$ cat config.mk
export PLATFORM = ihp-sg13g2
export DESIGN_NAME = sram_pkt_reader_flat
export DESIGN_NICKNAME = d
export VERILOG_FILES = /design/src/rtl/sram_pkt_reader_pkg.sv /design/src/rtl/sram_pkt_reader_if.sv /design/src/rtl/sram_pkt_reader_skid_fifo.sv /design/src/rtl/sram_pkt_reader.sv /design/src/flat_wrapper.sv
export SDC_FILE = /design/constraint.sdc
export NUM_CORES = 1
export LEC_CHECK = 0
export BUFFER_PORTS_ARGS = -buffer_cell sg13g2_buf_2
export CORE_MARGIN = 25
export CORE_UTILIZATION = 42
export CTS_BUF_LIST = sg13g2_buf_2
export DETAILED_ROUTE_END_ITERATION = 8
export GPL_TIMING_DRIVEN = 0
export PLACE_DENSITY = 0.67
export RECOVER_POWER = 100
export SYNTH_ARGS = -nofsm -noshare
export SYNTH_HDL_FRONTEND = slang
export SYNTH_SLANG_ARGS = --single-unit
export TNS_END_PERCENT = 20
$ cat constraint.sdc
create_clock -name clk -period 3.5 [get_ports clk]
set_input_delay 0.175 -clock clk [delete_from_list [all_inputs] [get_ports clk]]
set_output_delay 0.175 -clock clk [all_outputs]
set_load 0.01 [all_outputs]
$ cat src/rtl/sram_pkt_reader_pkg.sv
// Shared types and widths for the packet read engine.
// Word tags travel with the data so the output side needs no separate bookkeeping.
package sram_pkt_reader_pkg;

    localparam int DATA_WIDTH = 64;
    localparam int ADDR_WIDTH = 17;
    localparam int LEN_WIDTH  = 8;

    typedef struct packed {
        logic                  sop;
        logic                  eop;
        logic [DATA_WIDTH-1:0] data;
    } rd_word_t;

    typedef enum logic [1:0] {
        S_IDLE  = 2'd0,
        S_FETCH = 2'd1,
        S_DRAIN = 2'd2
    } rd_state_t;

endpackage

$ cat src/rtl/sram_pkt_reader_if.sv
// Bundle of descriptor, SRAM B-port and packet output signals for one reader.
// Output beat handshake: a word moves on any cycle with rd_vld & ready; while rd_vld is high and
// ready is low, rd_vld/rd_data/rd_sop/rd_eop stay unchanged; rd_sop/rd_eop mean nothing without rd_vld.
interface sram_pkt_reader_if;
    import sram_pkt_reader_pkg::*;

    logic                            prepared;
    logic [ADDR_WIDTH-1:0]           desc_addr;
    logic [LEN_WIDTH-1:0]            desc_len;
    logic                            rea;
    logic                            rd_request;
    logic                            grant;
    logic [ADDR_WIDTH-1:0]           sram_addr;
    logic [DATA_WIDTH-1:0]           sram_dout;
    logic                            ready;
    logic                            rd_sop;
    logic                            rd_eop;
    logic                            rd_vld;
    logic [DATA_WIDTH-1:0]           rd_data;
    logic                            busy;

    modport master (
        input  prepared, desc_addr, desc_len, grant, sram_dout, ready,
        output rea, rd_request, sram_addr, rd_sop, rd_eop, rd_vld, rd_data, busy
    );

    modport slave (
        output prepared, desc_addr, desc_len, grant, sram_dout, ready,
        input  rea, rd_request, sram_addr, rd_sop, rd_eop, rd_vld, rd_data, busy
    );

endinterface

$ cat src/rtl/sram_pkt_reader_skid_fifo.sv
// Two-entry skid FIFO holding tagged words between the SRAM return path and the output port.
// The caller's credit logic guarantees no push ever lands on a full FIFO without a pop.
module rd_skid_fifo
    import sram_pkt_reader_pkg::*;
(
    input  logic       clk,
    input  logic       rst,
    input  logic       i_push,
    input  rd_word_t   i_din,
    input  logic       i_pop,
    output rd_word_t   o_dout,
    output logic       o_vld,
    output logic [1:0] o_count
);

    rd_word_t   r_mem [2];
    logic       r_wptr;
    logic       r_rptr;
    logic [1:0] r_count;
    logic       w_pop;

    assign w_pop = i_pop & (r_count != 2'd0);

    always_ff @(posedge clk or posedge rst) begin
        if (rst) begin
            r_mem[0] <= '0;
            r_mem[1] <= '0;
            r_wptr   <= 1'b0;
            r_rptr   <= 1'b0;
            r_count  <= 2'd0;
        end else begin
            if (i_push) begin
                r_mem[r_wptr] <= i_din;
                r_wptr        <= ~r_wptr;
            end
            if (w_pop) begin
                r_rptr <= ~r_rptr;
            end
            case ({i_push, w_pop})
                2'b10:   r_count <= r_count + 2'd1;
                2'b01:   r_count <= r_count - 2'd1;
                default: r_count <= r_count;
            endcase
        end
    end

    assign o_dout  = r_mem[r_rptr];
    assign o_vld   = (r_count != 2'd0);
    assign o_count = r_count;

endmodule

$ cat src/rtl/sram_pkt_reader.sv
// Per-port packet read engine: takes one descriptor, fetches its words from SRAM port B under
// grant, and streams them out through a 2-entry skid FIFO with sop/eop tags.
module sram_pkt_reader
    import sram_pkt_reader_pkg::*;
(
    input  logic              clk,
    input  logic              rst,
    sram_pkt_reader_if.master bus,
    output rd_state_t         o_state
);

    rd_state_t             r_state;
    logic [ADDR_WIDTH-1:0] r_addr;
    logic [LEN_WIDTH-1:0]  r_rem;
    logic                  r_rea;
    logic                  r_busy;
    logic                  r_first;
    logic                  r_pend;
    logic                  r_pend_sop;
    logic                  r_pend_eop;

    rd_word_t              w_head;
    rd_word_t              w_push_word;
    logic                  w_vld;
    logic                  w_pop;
    logic [1:0]            w_count;
    logic                  w_credit_ok;
    logic                  w_req;
    logic                  w_fire;

    // A pop this cycle frees a slot, so back-to-back reads sustain one word per cycle.
    assign w_pop       = w_vld & bus.ready;
    assign w_credit_ok = ({1'b0, w_count} + {2'b00, r_pend}) < (3'd2 + {2'b00, w_pop});
    assign w_req       = (r_state == S_FETCH) && w_credit_ok;
    assign w_fire      = w_req & bus.grant;
    assign w_push_word = {r_pend_sop, r_pend_eop, bus.sram_dout};

    rd_skid_fifo u_fifo (
        .clk     (clk),
        .rst     (rst),
        .i_push  (r_pend),
        .i_din   (w_push_word),
        .i_pop   (w_pop),
        .o_dout  (w_head),
        .o_vld   (w_vld),
        .o_count (w_count)
    );

    always_ff @(posedge clk or posedge rst) begin
        if (rst) begin
            r_state    <= S_IDLE;
            r_addr     <= '0;
            r_rem      <= '0;
            r_rea      <= 1'b0;
            r_busy     <= 1'b0;
            r_first    <= 1'b0;
            r_pend     <= 1'b0;
            r_pend_sop <= 1'b0;
            r_pend_eop <= 1'b0;
        end else begin
            r_rea  <= 1'b0;
            r_pend <= w_fire;
            if (w_fire) begin
                r_pend_sop <= r_first;
                r_pend_eop <= (r_rem == LEN_WIDTH'(1));
            end
            case (r_state)
                S_IDLE: begin
                    if (bus.prepared) begin
                        r_rea <= 1'b1;
                        // Zero-length descriptors are consumed and dropped.
                        if (bus.desc_len != '0) begin
                            r_addr  <= bus.desc_addr;
                            r_rem   <= bus.desc_len;
                            r_busy  <= 1'b1;
                            r_first <= 1'b1;
                            r_state <= S_FETCH;
                        end
                    end
                end
                S_FETCH: begin
                    if (w_fire) begin
                        r_addr  <= r_addr + ADDR_WIDTH'(1);
                        r_rem   <= r_rem - LEN_WIDTH'(1);
                        r_first <= 1'b0;
                        if (r_rem == LEN_WIDTH'(1)) begin
                            r_state <= S_DRAIN;
                        end
                    end
                end
                S_DRAIN: begin
                    if (w_pop && w_head.eop) begin
                        r_busy  <= 1'b0;
                        r_state <= S_IDLE;
                    end
                end
                default: r_state <= S_IDLE;
            endcase
        end
    end

    assign bus.rea        = r_rea;
    assign bus.busy       = r_busy;
    assign bus.rd_request = w_req;
    assign bus.sram_addr  = r_addr;
    assign bus.rd_vld     = w_vld;
    assign bus.rd_sop     = w_head.sop;
    assign bus.rd_eop     = w_head.eop;
    assign bus.rd_data    = w_head.data;
    assign o_state        = r_state;

endmodule
$ cat src/flat_wrapper.sv
// flat-port wrapper written by rule: the top's interface ports become plain ports
module sram_pkt_reader_flat import sram_pkt_reader_pkg::*;
  (clk, rst, o_state, bus_prepared, bus_desc_addr, bus_desc_len, bus_grant, bus_sram_dout, bus_ready, bus_rea, bus_rd_request, bus_sram_addr, bus_rd_sop, bus_rd_eop, bus_rd_vld, bus_rd_data, bus_busy);
  sram_pkt_reader_if bus_i ();
  input  logic clk;
  input  logic rst;
  output rd_state_t o_state;
  input wire logic [$bits(bus_i.prepared)-1:0] bus_prepared;
  input wire logic [$bits(bus_i.desc_addr)-1:0] bus_desc_addr;
  input wire logic [$bits(bus_i.desc_len)-1:0] bus_desc_len;
  input wire logic [$bits(bus_i.grant)-1:0] bus_grant;
  input wire logic [$bits(bus_i.sram_dout)-1:0] bus_sram_dout;
  input wire logic [$bits(bus_i.ready)-1:0] bus_ready;
  output wire logic [$bits(bus_i.rea)-1:0] bus_rea;
  output wire logic [$bits(bus_i.rd_request)-1:0] bus_rd_request;
  output wire logic [$bits(bus_i.sram_addr)-1:0] bus_sram_addr;
  output wire logic [$bits(bus_i.rd_sop)-1:0] bus_rd_sop;
  output wire logic [$bits(bus_i.rd_eop)-1:0] bus_rd_eop;
  output wire logic [$bits(bus_i.rd_vld)-1:0] bus_rd_vld;
  output wire logic [$bits(bus_i.rd_data)-1:0] bus_rd_data;
  output wire logic [$bits(bus_i.busy)-1:0] bus_busy;
  assign bus_i.prepared = bus_prepared;
  assign bus_i.desc_addr = bus_desc_addr;
  assign bus_i.desc_len = bus_desc_len;
  assign bus_i.grant = bus_grant;
  assign bus_i.sram_dout = bus_sram_dout;
  assign bus_i.ready = bus_ready;
  assign bus_rea = bus_i.rea;
  assign bus_rd_request = bus_i.rd_request;
  assign bus_sram_addr = bus_i.sram_addr;
  assign bus_rd_sop = bus_i.rd_sop;
  assign bus_rd_eop = bus_i.rd_eop;
  assign bus_rd_vld = bus_i.rd_vld;
  assign bus_rd_data = bus_i.rd_data;
  assign bus_busy = bus_i.busy;
  sram_pkt_reader u_core (.clk(clk), .rst(rst), .bus(bus_i), .o_state(o_state));
endmodule
==> impl.org, run 1 <==
** Outcome
- The run finished, with violations left.
- The checks that failed: fanout limit.

** Routing
- The detail route stage leaves a number of antenna-violating nets equal to 0.
- Summing over every cut layer, the via total after detailed routing is 6060.
- Final WL :: 32.4 mm
- Summed over all nets, wire length on Metal4 after detailed routing comes to 551 um.
- Top layer reached by signal wires :: Metal5
- In the routed design, unresolved DRC markers number 0.
- Dividing the detail-routed wire length by the instance count gives 32.2 um.
- Routed Metal2 length :: 16.1 mm
- The routed design uses 15.7 mm of Metal3 wire.
- Dividing the detail-routed via count by the number of cells gives 6.02.
- DRC marker count from the first detailed-route iteration :: 325
- The first TritonRoute pass finished after 4 iterations.

** Global routing
- Entering global routing, the biggest net connects 17 pins.
- Number of global-route vias before repair :: 6573
- Total congestion overflow :: 0
- Global Route Usage Sum :: 7.72%
- The initial antenna violation count came to 0.
- The first global-routing pass estimated 47.8 mm of wire.

** Floorplanning
- The flow inserted 0 tap cells.
- The core region is 0.0333 mm^2.
- Measured along the y axis, the die boundary spans 234 um.
- The die covers 0.0547 mm^2.
- For this configuration, the core starts out at a cell density of 42.7%.
- Placement Rows :: 48
- Number of I/O pins :: 183
- Die W :: 234 um

** STA
- Setup repair after global routing left no endpoint under its margin.
- Number of hold violations in the final report :: 0
- Worst relative slew slack :: 86.3%
- Pins over their slew limit :: 0
- Final setup skew :: 22.9 ps
- For this run, the top clock speed supported by timing is 0.465 GHz.
- Number of max-fanout violations in the final report :: 1
- Final period util :: 61.5%
- For the pin with the worst max-slew slack, the measured transition is 342 ps.
- Final setup viols :: 0
- Total Negative Setup Slacks :: 0 ps
- Crit path time final :: 2150 ps

** Yosys
- Cell taking the most area after synthesis :: sg13g2_dfrbpq_1
- For this run, the number of Yosys warnings is 1.
- Fraction of post-synthesis cell area in the top cell type by area :: 58.3%
- Post-synthesis area per instance :: 23.0 um^2
- Parity-gate share of the synthesized area counting xor and xnor cells :: 0.511%
- Of the total synthesized cell area, the portion taken by AND, OR, NAND and NOR gates is 6.32%.
- Post-synthesis compound-gate area fraction :: 5.61%
- Share of synthesized area occupied by flip-flops and latches :: 58.3%
- Area contributors post-synth :: sg13g2_dfrbpq_1, sg13g2_mux2_1, sg13g2_o21ai_1, sg13g2_a21oi_1, sg13g2_buf_1
- Gate Count Post-Synth :: 616
- Register bit total from synthesis :: 169
- Synthesized area :: 0.0142 mm^2
- Fraction of synthesized area in multiplexers :: 25.4%
- Main combinational cell family by area after synthesis :: multiplexers
- Cell types with the highest counts after synthesis :: sg13g2_mux2_1, sg13g2_dfrbpq_1, sg13g2_o21ai_1
- In the synthesized netlist the dominant register cell turns out to be sg13g2_dfrbpq_1.
- Most common cell in the netlist :: sg13g2_mux2_1
- The synthesized netlist contains 31 unique library cells.
- Synthesis produced a netlist with a net count of 710.

** Setup path
- Setup slack on the worst reg-to-reg path comes out at 1540 ps.
- The number of cells on the worst reg-to-reg path is 10.
- CP required :: 3320 ps
- STA classifies the critical path endpoint as an output pin.
- STA classifies the critical path startpoint as a flop.
- Reg-to-Reg Start :: u_core.r_pend$_DFF_PP0_
- The setup path with the least slack is of type flop to output pin.
- Worst setup startpoint :: u_core.u_fifo.r_rptr$_DFFE_PP0P_
- Worst flop-to-flop path endpoint :: u_core.bus.sram_addr[4]$_DFFE_PP0P_
- Along the worst path, the maximum fanout reaches 8.
- Data on the critical path arrives at its endpoint at 1980 ps.
- Following the worst setup path forward leads to its endpoint at bus_rd_data[6].

** Pwr
- The share of total power dissipated in combinational logic is 35.5%.
- Leakage dissipation :: 1080 nW
- Maximum vdd ir drop :: 0.00556 V
- P_sw :: 0.00207 W
- Of the total power, registers draw 54.8%.
- The clock network burns 9.7% of the power.
- Internal power comes to 0.00565 W.
- Switching share of total power :: 26.8%
- Dividing total power by cell area gives a power density of 428 mW/mm^2.

** Cells and area
- Cells with a size suffix above 1 make up 14.6% of the layout.
- Non-filler cells, final :: 1007
- After filler insertion, the fill cell instance count of the layout stands at 1795.
- Final #Nets :: 1094
- Layout overhead on the synthesized area :: 26.9%
- # diodes :: 0

** Worst hold path
- In this run the worst hold path is classified as primary input to flop.

** Clock tree
- After clock tree synthesis, the clock-pin slew on the worst setup and hold paths is 70 ps.
- The number of gates resized after CTS was 0.
- Number of H-tree levels :: 5
- The later pin in the worst-skew pair is clocked with a latency of 450 ps.
- Clock buffers created by TritonCTS :: 49
- TritonCTS built the clock tree.
- Clk root buf :: sg13g2_buf_2
- CTS saw 169 sinks.
- Maximum buffer depth of the clock tree :: 3

** Flow run
- The tool flagged a number of max-cap violations equal to 0.

** Place
- Number of placed instances with taps included :: 857
- The congestion estimate from routability-driven global placement came to 0.572.
- Count of buffers from port buffering :: 182
- Hpwl dp :: 24.3 mm
-- stage by stage --
step / total power [W] / cell area [um^2] / utilization [%] / worst slack, ps / hold WS [ps]
global placement: 0.00711 / 15800 / 47.6 / -983 / 272
CTS: 0.00796 / 18200 / 54.8 / 1250 / 2.95
global route: 0.00815 / 18000 / 54.2 / 1100 / 208
finish: 0.00772 / 18000 / 54.2 / 1350 / 265
floorplan: 0.00607 / 14200 / - / 244 / 263
detailed placement: 0.00717 / 16300 / 48.9 / 1740 / 277
-- cell usage in the layout, fill, tap and decap left out --
cell type | Yosys | routed
sg13g2_nor4_2 | 2 | 2
sg13g2_buf_2 | 9 | 143
sg13g2_buf_4 | 3 | 1
sg13g2_a22oi_1 | 15 | 15
sg13g2_xnor2_1 | 4 | 4
sg13g2_a21oi_1 | 23 | 23
sg13g2_nand4_1 | 5 | 5
sg13g2_buf_8 | 4 | 1
sg13g2_inv_1 | 19 | 29
sg13g2_mux2_1 | 199 | 199
sg13g2_and2_1 | 7 | 7
sg13g2_nor3_1 | 7 | 7
sg13g2_nand3_1 | 12 | 12
sg13g2_xor2_1 | 1 | 1
sg13g2_buf_1 | 28 | 189
sg13g2_dlygate4sd3_1 | 0 | 92
sg13g2_nor4_1 | 8 | 8
sg13g2_o21ai_1 | 41 | 41
sg13g2_nand2b_1 | 3 | 3
sg13g2_a221oi_1 | 1 | 1
sg13g2_a21o_1 | 3 | 3
sg13g2_or2_1 | 9 | 9
sg13g2_nor2_1 | 18 | 18
sg13g2_nand3b_1 | 2 | 2
sg13g2_and3_1 | 4 | 4
sg13g2_dfrbpq_1 | 169 | 169
sg13g2_nand2_1 | 13 | 14
sg13g2_or4_1 | 1 | 1
sg13g2_nor2b_1 | 3 | 4
-- sequential cells by signal, indices dropped and copies added, names as in the netlist, 2 cells and up --
| register | cells |
|---|---|
| u_core.r_rem | 8 |
| u_core.u_fifo.o_count | 2 |
| u_core.u_fifo.r_mem | 132 |
| u_core.o_state | 2 |
| u_core.bus.sram_addr | 17 |
-- how the worst min path moves through the flow --
stage | endpoint | cells after the start | from
6_report | u_core.bus.sram_addr[0]$_DFFE_PP0P_ | 4 | bus_desc_addr[0]
4_1_cts | u_core.r_rem[0]$_DFFE_PP0P_ | 4 | bus_grant
3_5_place_dp | u_core.u_fifo.r_mem[64]$_DFFE_PP0P_ | 2 | u_core.u_fifo.r_mem[64]$_DFFE_PP0P_
5_1_grt | u_core.bus.sram_addr[0]$_DFFE_PP0P_ | 4 | bus_desc_addr[0]
3_3_place_gp | u_core.u_fifo.r_mem[64]$_DFFE_PP0P_ | 2 | u_core.u_fifo.r_mem[64]$_DFFE_PP0P_
2_1_floorplan | u_core.u_fifo.r_mem[64]$_DFFE_PP0P_ | 2 | u_core.u_fifo.r_mem[64]$_DFFE_PP0P_
-- per-layer routing --
metal | vias to the layer above | GRT usage [%]
Metal1 | 3100 | -
Metal2 | 2868 | 18.1
Metal3 | 90 | 13.2
Metal4 | 2 | 0.0319
Metal5 | - | 0
-- power groups by stage --
stage | logic, W | registers (W) | clock network [W]
CTS | 0.00297 | 0.00423 | 0.000759
finish | 0.00274 | 0.00423 | 0.000745
detailed placement | 0.00289 | 0.00428 | 0
floorplan | 0.00186 | 0.00421 | 0
global placement | 0.00280 | 0.00431 | 0
global route | 0.00301 | 0.00430 | 0.000846
-- critical path, stage by stage, from the launching register on --
cell and delay (ps):
sg13g2_dfrbpq_1 180, sg13g2_buf_1 120, sg13g2_buf_1 170, sg13g2_buf_1 260, sg13g2_buf_1 200, sg13g2_buf_1 260, sg13g2_mux2_1 220, sg13g2_buf_1 120
-- kinds of logic after synthesis --
group                  Yosys count
multiplexers                   199
XOR/XNOR                         5
AO/OA/AOI/OAI                   83
buffers and inverters           64
AND/OR/NAND/NOR                 96
flip-flops                     169
-- final cells by class --
| cell class | count | area, um^2 | area share [%] |
|---|---|---|---|
| sequential | 169 | 8280 | 46.0 |
| multi-input combinational | 383 | 5370 | 29.8 |
| timing repair buffer | 333 | 3420 | 19.0 |
| clock buffer | 49 | 445 | 2.47 |
| buffer | 44 | 345 | 1.91 |
| inverter | 20 | 109 | 0.604 |
| clock inverter | 9 | 49.0 | 0.272 |
-- timing repair --
item                                   CTS  global route
setup buffers                            0             0
endpoints found under the hold margin  153             3
hold buffers                            89             3
(Power assumes the default switching activity.)
==> inputs of run 2 (changes only) <==
Settings changed: ABC_AREA set to 1.
Clock period 3.5 ns to 2.07 ns, I/O delays scaled along.
==> run 2 against run 1 <==
Net effect:
- the run still ends with fanout limit unresolved
- core utilization increased by 1.6 points
- design area increased by 0.20%
- non-clock buffer count increased by 17
- synthesized cell count rose by 32%
- die area decreased by 0.82%
- area after synthesis decreased by 1.0%
- via count rose by 15%
- final cell count grew 21%
- largest cell class unchanged
==> impl.org, run 2 <==
** Worst hold path
- Hold crit path type :: primary input to flop
- WHS Path Cells :: 4 (unchanged)
- Endpoint of the worst hold path :: u_core.bus.rea$_DFF_PP0_
- Hold path startpoint :: bus_prepared

** Setup path
- The buffer and inverter count on the worst path is 7 (+1).
- Largest stage delay, worst path :: 420 ps (+160 ps)
- The signal on the critical path passes through inv_1 > nor2_1 > dlygate4sd3_1 > buf_1 > inv_1 > buf_1 > buf_1 > o21ai_1 > inv_1 > a22oi_1.
- Path type of the worst setup path :: flop to flop
- The register-to-register path setup slack came to 190 ps (-1350 ps).
- Reg-to-Reg Start :: u_core.o_state[0]$_DFFE_PP0P_
- Critical path's top delay family :: buffers and inverters
- STA classifies the critical path endpoint as a flop.
- Reg2Reg Depth :: 10 (unchanged)
- The slowest stage of the critical path is the sg13g2_dlygate4sd3_1 cell.
- Critical path launch point type :: flop
- Worst flop-to-flop path endpoint :: u_core.bus.sram_addr[2]$_DFFE_PP0P_
- Maximum fanout along the worst path :: 8 (unchanged)
- The required arrival time at the worst endpoint came to 2400 ps (-920 ps).
- The arrival time at the worst endpoint is 2210 ps (+230 ps).

** STA
- The final setup skew came to 23.6 ps (+0.625 ps).
- The tightest slew margin relative to the limit was 89.3% (+3.0 points).
- Final setup viols :: 0 (unchanged)
- Final period util :: 90.9%
- Pins over their slew limit :: 0 (unchanged)
- The worst-margin pin slew was 267 ps (-75.0 ps).
- The worst path in the final design needs a cycle of 1880 ps, including I/O delays and setup.
- The max-fanout violation count came to 1 (unchanged).
- Setup repair after global routing left no endpoint under its margin.
- Total Negative Setup Slacks :: 0 ps (unchanged)
- The number of endpoints with negative hold slack in the final report was 0 (unchanged).
- Highest Clock Rate :: 0.531 GHz

** Cells and area
- The multi-input logic area is 0.00477 mm^2 (-11%).
- Layout overhead on the synthesized area :: 28.5%
- In the layout the commonest cells are sg13g2_buf_1, sg13g2_dfrbpq_1, sg13g2_nand2_1, sg13g2_o21ai_1, sg13g2_buf_2.
- The count of non-filler cells in the finished layout was 1219 (+21%).
- The share of post-route cells with drive strength above 1 was 13.0% (-1.6 points).
- The number of nets in the finished design was 1306 (+19%).
- Largest register FFs :: 132 (unchanged)
- Fillcell total :: 1770 (-1.4%)
- Sequential cell area :: 0.00828 mm^2 (unchanged)
- Most common library cell in the layout ignoring fill and taps :: sg13g2_buf_1
- Largest register by flop count :: u_core.u_fifo.r_mem
- # diodes :: 0 (unchanged)

** Routing
- First-pass detailed-route iteration total :: 4 (unchanged)
- The routed wire length per instance was 28.4 um (-12%).
- Antenna Violating Nets Remaining :: 0 (unchanged)
- Routed via count :: 6963 (+15%)
- The wire length after detailed routing was 34.6 mm (+6.7%).
- Total DRC errors in the routed layout :: 0 (unchanged)
- Average vias per placed instance :: 5.71 (-5.1%)
- DRC marker count from the first detailed-route iteration :: 408 (+26%)

** Place
- The total of buffers placed on input and output ports is 182 (unchanged).
- The number of instances in the placed design was 1069 (+25%).
- Hpwl dp :: 26.0 mm (+6.9%)
- The final weighted congestion in routability-driven placement was 0.556 (-2.7%).

** Yosys
- Total nets after synthesis :: 907 (+28%)
- The sequential area share after synthesis was 58.9% (+0.61 points).
- Main flop type after synthesis :: sg13g2_dfrbpq_1
- Area contributors post-synth :: sg13g2_dfrbpq_1, sg13g2_o21ai_1, sg13g2_nand2_1, sg13g2_mux2_1, sg13g2_inv_1
- sg13g2_dfrbpq_1 is the most common cell in the netlist.
- Register bit total from synthesis :: 169 (unchanged)
- Count of warnings emitted by yosys :: 1 (unchanged)
- Synthesized area :: 0.0140 mm^2 (-1.0%)
- The average footprint of a synthesized cell was 17.3 um^2 (-25%).
- The synthesized instance count is 813 (+32%).
- The area share of the leading cell type in the synthesized netlist came to 58.9% (+0.61 points).
- Unique masters post-synth :: 26 (-16%)
- The commonest cells after synthesis are sg13g2_dfrbpq_1, sg13g2_nand2_1, sg13g2_o21ai_1.
- Cell taking the most area after synthesis :: sg13g2_dfrbpq_1

** Global routing
- Largest net degree at the start of global routing :: 17 (unchanged)
- Global Route Usage Sum :: 8.42% (+0.70 points)
- Wire length of the first global-routing pass :: 52.8 mm (+11%)
- Number of global-route vias before repair :: 7489 (+14%)
- Total congestion overflow :: 0 (unchanged)
- Number of antenna violations at the first check in global routing :: 0 (unchanged)

** Clock tree
- The root buffer cell chosen for the clock tree is sg13g2_buf_2.
- The post-CTS clock slew at the launch and capture registers of the worst setup and hold paths is 70 ps (about the same).
- The post-CTS repair timing setup buffer count was 0 (unchanged).
- Maximum buffer depth of the clock tree :: 3 (unchanged)
- Number of sinks driven by the clock tree :: 169 (unchanged)
- Skew-Pair Late Insertion Delay :: 450 ps (about the same)
- Clock buffers created by TritonCTS :: 49 (unchanged)
- TritonCTS built the clock tree.
- Number of H-tree levels :: 5 (unchanged)

** Flow run
- Number of violations of the max-capacitance limit :: 0 (unchanged)

** Floorplanning
- The effective utilization at floorplan was 43.3% (+0.68 points).
- The area inside the core boundary was 0.0324 mm^2 (-2.6%).
- Chip height :: 233 um (-0.41%)
- The full die area came to 0.0542 mm^2 (-0.82%).
- The standard-cell row count is 47 (-2.1%).
- Die W :: 233 um (-0.41%)
- Number of tap cells added at floorplan :: 0 (unchanged)
- The number of top-level pins came to 183 (unchanged).

** Outcome
- The run finished, with violations left.
- The final reports fail on fanout limit.

** Pwr
- Maximum vdd ir drop :: 0.00715 V (+29%)
- The static leakage power came to 1010 nW (-6.1%).
- The power density relative to cell area came to 696 mW/mm^2 (+62%).
## run 2: cell count changes after synthesis, sizes merged, moves of 6 or more
cell	previous run	this run
nand2	14	169
mux2	199	66
o21ai	41	160
inv	20	111
or2	9	1
nor4	10	3
and2	7	1
nand3	12	6
nor2	18	24
## run 2: cells by family (layout without fill, tap and decap cells)
logic type	after synthesis	count (layout)	synth area share [%]
compound gates	197	197	13.0
buf+inv	157	563	7.09
xor+xnor	5	5	0.517
flops	169	169	58.9
simple gates	219	219	11.9
mux	66	66	8.53
## run 2: power by group
part	total, W	switching [W]	internal [W]
Clock	0.00127	0.000783	0.000481
Sequential	0.00708	0.000534	0.00654
Combinational	0.00421	0.00234	0.00187
Total	0.0126	0.00366	0.00890
## run 2: area by class of cell
class	count	area share, %
Sequential cell	169	45.9
Multi-Input combinational cell	487	26.4
Inverter	111	3.36
Clock inverter	9	0.271
Clock buffer	49	2.46
Timing Repair Buffer	348	19.6
Buffer	46	1.98
## run 2: how the worst max path moves through the flow
stage                                     startpoint                                    to  slack, ps  cells past startpoint
floorplan                                        rst           u_core.bus.busy$_DFFE_PP0P_        300                      1
global placement                                 rst    u_core.u_fifo.r_mem[7]$_DFFE_PP0P_       -430                      2
detailed placement           u_core.r_pend$_DFF_PP0_  u_core.bus.sram_addr[11]$_DFFE_PP0P_         20                     14
CTS                 u_core.u_fifo.r_rptr$_DFFE_PP0P_                       bus_rd_data[34]         40                      7
global route                 u_core.r_pend$_DFF_PP0_  u_core.bus.sram_addr[11]$_DFFE_PP0P_         30                     14
finish                 u_core.o_state[0]$_DFFE_PP0P_   u_core.bus.sram_addr[2]$_DFFE_PP0P_        190                     10
## run 2: layer usage
| layer | vias up | track usage [%] | wire length, um |
|---|---|---|---|
| Metal2 | 3234 | 20.9 | 18400 |
| Metal3 | 149 | 13.5 | 15500 |
| Metal4 | 2 | 0.0160 | 673 |
| Metal1 | 3578 | - | - |
| Metal5 | - | 0 | 7 |
## run 2: what timing repair did
item,CTS,global route
endpoints found under the setup margin,2,40
gates resized for setup,1,5
hold endpoints to repair,161,0
hold buffers,92,0
## run 2: metrics by stage
stage	cell area [um^2]	util (%)	setup WS, ps	total power, W	hold slack [ps]
after detailed placement	16200	50.1	18.1	0.0116	273
after global placement	15700	48.4	-429	0.0113	272
after floorplan	14000	-	296	0.00964	198
after global routing	18100	55.7	28.3	0.0133	142
after CTS	18200	56.3	43.0	0.0129	161
final	18100	55.7	188	0.0126	201
## run 2: worst register-to-register path, stage delays in order, from the launching register on
cell and delay (ps):
sg13g2_dfrbpq_1 220, sg13g2_inv_1 70, sg13g2_nor2_1 70, sg13g2_dlygate4sd3_1 420, sg13g2_buf_1 210, sg13g2_inv_1 160, sg13g2_buf_1 120, sg13g2_buf_1 180
sg13g2_o21ai_1 200, sg13g2_inv_1 60, sg13g2_a22oi_1 60
==> inputs of run 3 (changes only) <==
Settings changed: CTS_BUF_LIST sg13g2_buf_2 to sg13g2_buf_16.
==> run 3 against run 2 <==
Net effect:
- sequential share of layout area fell by 2.4 points
- count of clock-buffer cells in the layout did not move
- core utilization rose by 3.0 points
- hold slack got worse by 190 ps
- design area rose by 5.5%
- clock skew fell by 15 ps
- non-clock buffer count fell by 48
- wire length fell by 1.8%
- the flow still finishes with violations (fanout limit)
- die area did not move
- via count fell by 3.8%
- critical path depth did not move
- clock power rose to 3.7 times the previous value
==> impl.org, run 3 (synthesized netlist as in run 2, its figures left out) <==
** Pwr
- The net switching power is 0.00414 W (+13%).
- Switching share of total power :: 25.9% (-3.2 points)
- Power per Cell Area :: 840 mW/mm^2 (+21%)
- The static leakage power was 986 nW (-2.4%).
- Sequential share of power :: 44.7% (-12 points)
- The combinational share of power came to 25.9% (-7.7 points).
- Internal power summed over all cells :: 0.0119 W (+33%)
- The maximum resistive drop on vdd is 0.00705 V (-1.5%).
- The clock group share of total power came to 29.4% (+19 points).

** Setup path
- The register-to-register path setup slack was 200 ps (+20 ps).
- Critical path's top delay family :: buffers and inverters
- Largest stage delay, worst path :: 420 ps (about the same)
- STA classifies the critical path endpoint as a flop.
- The number of cells on the worst reg-to-reg path came to 10 (unchanged).
- The largest individual stage delay along the critical path comes from the cell sg13g2_dlygate4sd3_1.
- STA classifies the critical path startpoint as a flop.
- Cells along the critical path :: inv_1 > nor2_1 > dlygate4sd3_1 > buf_1 > inv_1 > buf_1 > buf_1 > o21ai_1 > nand2_1 > o21ai_1
- Worst flop-to-flop path endpoint :: u_core.r_rem[2]$_DFFE_PP0P_
- By instance count, the cell type seen most on the critical path is sg13g2_buf_1.
- Reg-to-Reg Start :: u_core.o_state[0]$_DFFE_PP0P_
- Path type of the worst setup path :: flop to flop
- Endpoint arrival time on the critical path :: 2020 ps (-190 ps)
- The largest fanout of any net on the critical path was 8 (unchanged).
- CP required :: 2230 ps (-170 ps)
- The buffer and inverter count on the worst path came to 6 (-1).

** Place
- Number of placed instances with taps included :: 1069 (unchanged)
- The placed cell area was 0.0162 mm^2 (unchanged).
- The pre-CTS worst setup slack is 18.1 ps (unchanged).
- The final HPWL from detailed placement came to 26.0 mm (unchanged).
- Count of buffers from port buffering :: 182 (unchanged)
- The final weighted congestion in routability-driven placement came to 0.556 (unchanged).

** STA
- Number of max-fanout violations in the final report :: 1 (unchanged)
- The maximum operating frequency is 0.536 GHz (+0.85%).
- The tightest slew margin relative to the limit came to 89.0% (-0.30 points).
- The period utilization was 90.1% (-0.76 points).
- Final setup viols :: 0 (unchanged)
- Number of hold violations in the final report :: 0 (unchanged)
- The number of max-slew violations in the final report came to 0 (unchanged).
- The worst-margin pin slew came to 275 ps (+7.56 ps).
- Total Negative Setup Slacks :: 0 ps (unchanged)
- Crit path time final :: 1870 ps (-15.8 ps)
- Worst path setup slack after routing :: 204 ps (+15.8 ps)
- Setup repair after global routing missed its margin :: false
- Final setup skew :: 8.38 ps (-15.2 ps)

** Routing
- DRC marker count from the first detailed-route iteration :: 387 (-5.1%)
- The routed wire length per instance is 29.0 um (+2.2%).
- First-pass detailed-route iteration total :: 4 (unchanged)
- Routed via count :: 6701 (-3.8%)
- The residual antenna-violating net count after detailed routing came to 0 (unchanged).
- Final WL :: 34.0 mm (-1.8%)
- The post-detailed-route DRC marker count was 0 (unchanged).
- Average vias per placed instance :: 5.72 (+0.18%)

** Cells and area
- The number of nets in the finished design came to 1258 (-3.7%).
- Compared with the post-synthesis result, the final layout area differs by 35.5%.
- The post-route core utilization was 58.7% (+3.0 points).
- The share of post-route cells with drive strength above 1 came to 13.2% (+0.11 points).
- Largest register FFs :: 132 (unchanged)
- Finished layout cell area :: 0.0190 mm^2 (+5.5%)
- Leaving out fill and tap cells, the most frequent cell in the layout is sg13g2_buf_1.
- The library cells used most frequently in the layout, excluding fill and tap cells, are sg13g2_buf_1, sg13g2_dfrbpq_1, sg13g2_nand2_1, sg13g2_o21ai_1, sg13g2_inv_1.
- The count of non-filler cells in the finished layout is 1171 (-3.9%).
- Fillcell total :: 1693 (-4.4%)
- The count of antenna diodes in the layout came to 0 (unchanged).
- The register with the most flip-flops in the final layout is u_core.u_fifo.r_mem.

** Flow run
- The number of max-cap violations is 0 (unchanged).

** Worst hold path
- In this run the most critical hold path is launched from bus_sram_dout[48].
- Hold crit path type :: primary input to flop
- The depth of the worst hold-timing path is 3 (-1).
- The worst hold path terminates at u_core.u_fifo.r_mem[114]$_DFFE_PP0P_.

** Clock tree
- Total setup buffers inserted after CTS :: 0 (unchanged)
- Maximum buffer depth of the clock tree :: 3 (unchanged)
- Number of sinks driven by the clock tree :: 169 (unchanged)
- Skew-Pair Late Insertion Delay :: 290 ps (-160 ps)
- Number of H-tree levels :: 5 (unchanged)
- Clock tree synthesis selected as its root buffer the cell sg13g2_buf_16.
- The CTS buffer count came to 49 (unchanged).
- CTS tree :: built
- Clock-pin slew on the worst setup and hold paths :: 20 ps (-50 ps)

** Floorplanning
- The standard-cell row count came to 47 (unchanged).
- The area inside the core boundary came to 0.0324 mm^2 (unchanged).
- Number of tap cells added at floorplan :: 0 (unchanged)
- The number of top-level pins was 183 (unchanged).
- Initial core utilization :: 43.3% (unchanged)
- The die outline height was 233 um (unchanged).
- Die W :: 233 um (unchanged)
- The full die area is 0.0542 mm^2 (unchanged).

** Outcome
- The run finished, with violations left.
- The final reports fail on fanout limit.

** Global routing
- The global-route usage over all layers is 8.31% (-0.11 points).
- Largest net degree at the start of global routing :: 17 (unchanged)
- The initial antenna violation count came to 0 (unchanged).
- Number of global-route vias before repair :: 7248 (-3.2%)
- Wire length of the first global-routing pass :: 51.7 mm (-2.1%)
- The leftover overflow at the end of global routing is 0 (unchanged).
## run 3: cell count changes in the layout (fill, tap and decap cells not counted), sizes merged
cell	change
dlygate4sd3	-48
## run 3: worst register-to-register path, stage delays in order (launching register included)
cell	delay (ps)
sg13g2_dfrbpq_1	200
sg13g2_inv_1	70
sg13g2_nor2_1	70
sg13g2_dlygate4sd3_1	420
sg13g2_buf_1	210
sg13g2_inv_1	170
sg13g2_buf_1	120
sg13g2_buf_1	190
sg13g2_o21ai_1	180
sg13g2_nand2_1	80
sg13g2_o21ai_1	40
## run 3: per-stage QoR
| stage | total power (W) | hold WS (ps) |
|---|---|---|
| after floorplan | 0.00964 | 198 |
| after global placement | 0.0113 | 272 |
| after detailed placement | 0.0116 | 273 |
| after CTS | 0.0163 | 1.91 |
| after global routing | 0.0168 | 3.48 |
| final | 0.0160 | 14.8 |
## run 3: timing repair
item | in CTS | in global routing
setup endpoints to repair | 0 | 8
hold buffers | 43 | 1
resized for setup | 0 | 3
endpoints found under the hold margin | 71 | 1
## run 3: how the worst max path moves through the flow
stage / from / to / cells after the start
global placement: rst / u_core.u_fifo.r_mem[7]$_DFFE_PP0P_ / 2
global route: u_core.r_pend$_DFF_PP0_ / u_core.bus.sram_addr[11]$_DFFE_PP0P_ / 14
finish: u_core.o_state[0]$_DFFE_PP0P_ / u_core.r_rem[2]$_DFFE_PP0P_ / 10
detailed placement: u_core.r_pend$_DFF_PP0_ / u_core.bus.sram_addr[11]$_DFFE_PP0P_ / 14
CTS: u_core.r_pend$_DFF_PP0_ / u_core.bus.sram_addr[11]$_DFFE_PP0P_ / 14
floorplan: rst / u_core.bus.busy$_DFFE_PP0P_ / 1
## run 3: per-layer routing
layer | routed length [um] | GRT usage, %
Metal2 | 18300 | 20.6
Metal3 | 15200 | 13.3
Metal4 | 455 | 0
Metal5 | 0 | 0
## run 3: final cells by class
cell class                      count  area [um^2]  share of cell area, %
Clock inverter                      9         49.0                  0.257
Timing Repair Buffer              300         2750                   14.4
Buffer                             46          357                   1.88
Clock buffer                       49         2220                   11.7
Sequential cell                   169         8280                   43.5
Multi-Input combinational cell    487         4770                   25.1
Inverter                          111          606                   3.18
## run 3: power groups by stage
stage	combinational (W)	clock, W	sequential, W
floorplan	0.00258	0	0.00706
global placement	0.00416	0	0.00715
detailed placement	0.00440	0	0.00715
CTS	0.00448	0.00473	0.00714
global route	0.00465	0.00488	0.00727
finish	0.00414	0.00470	0.00714
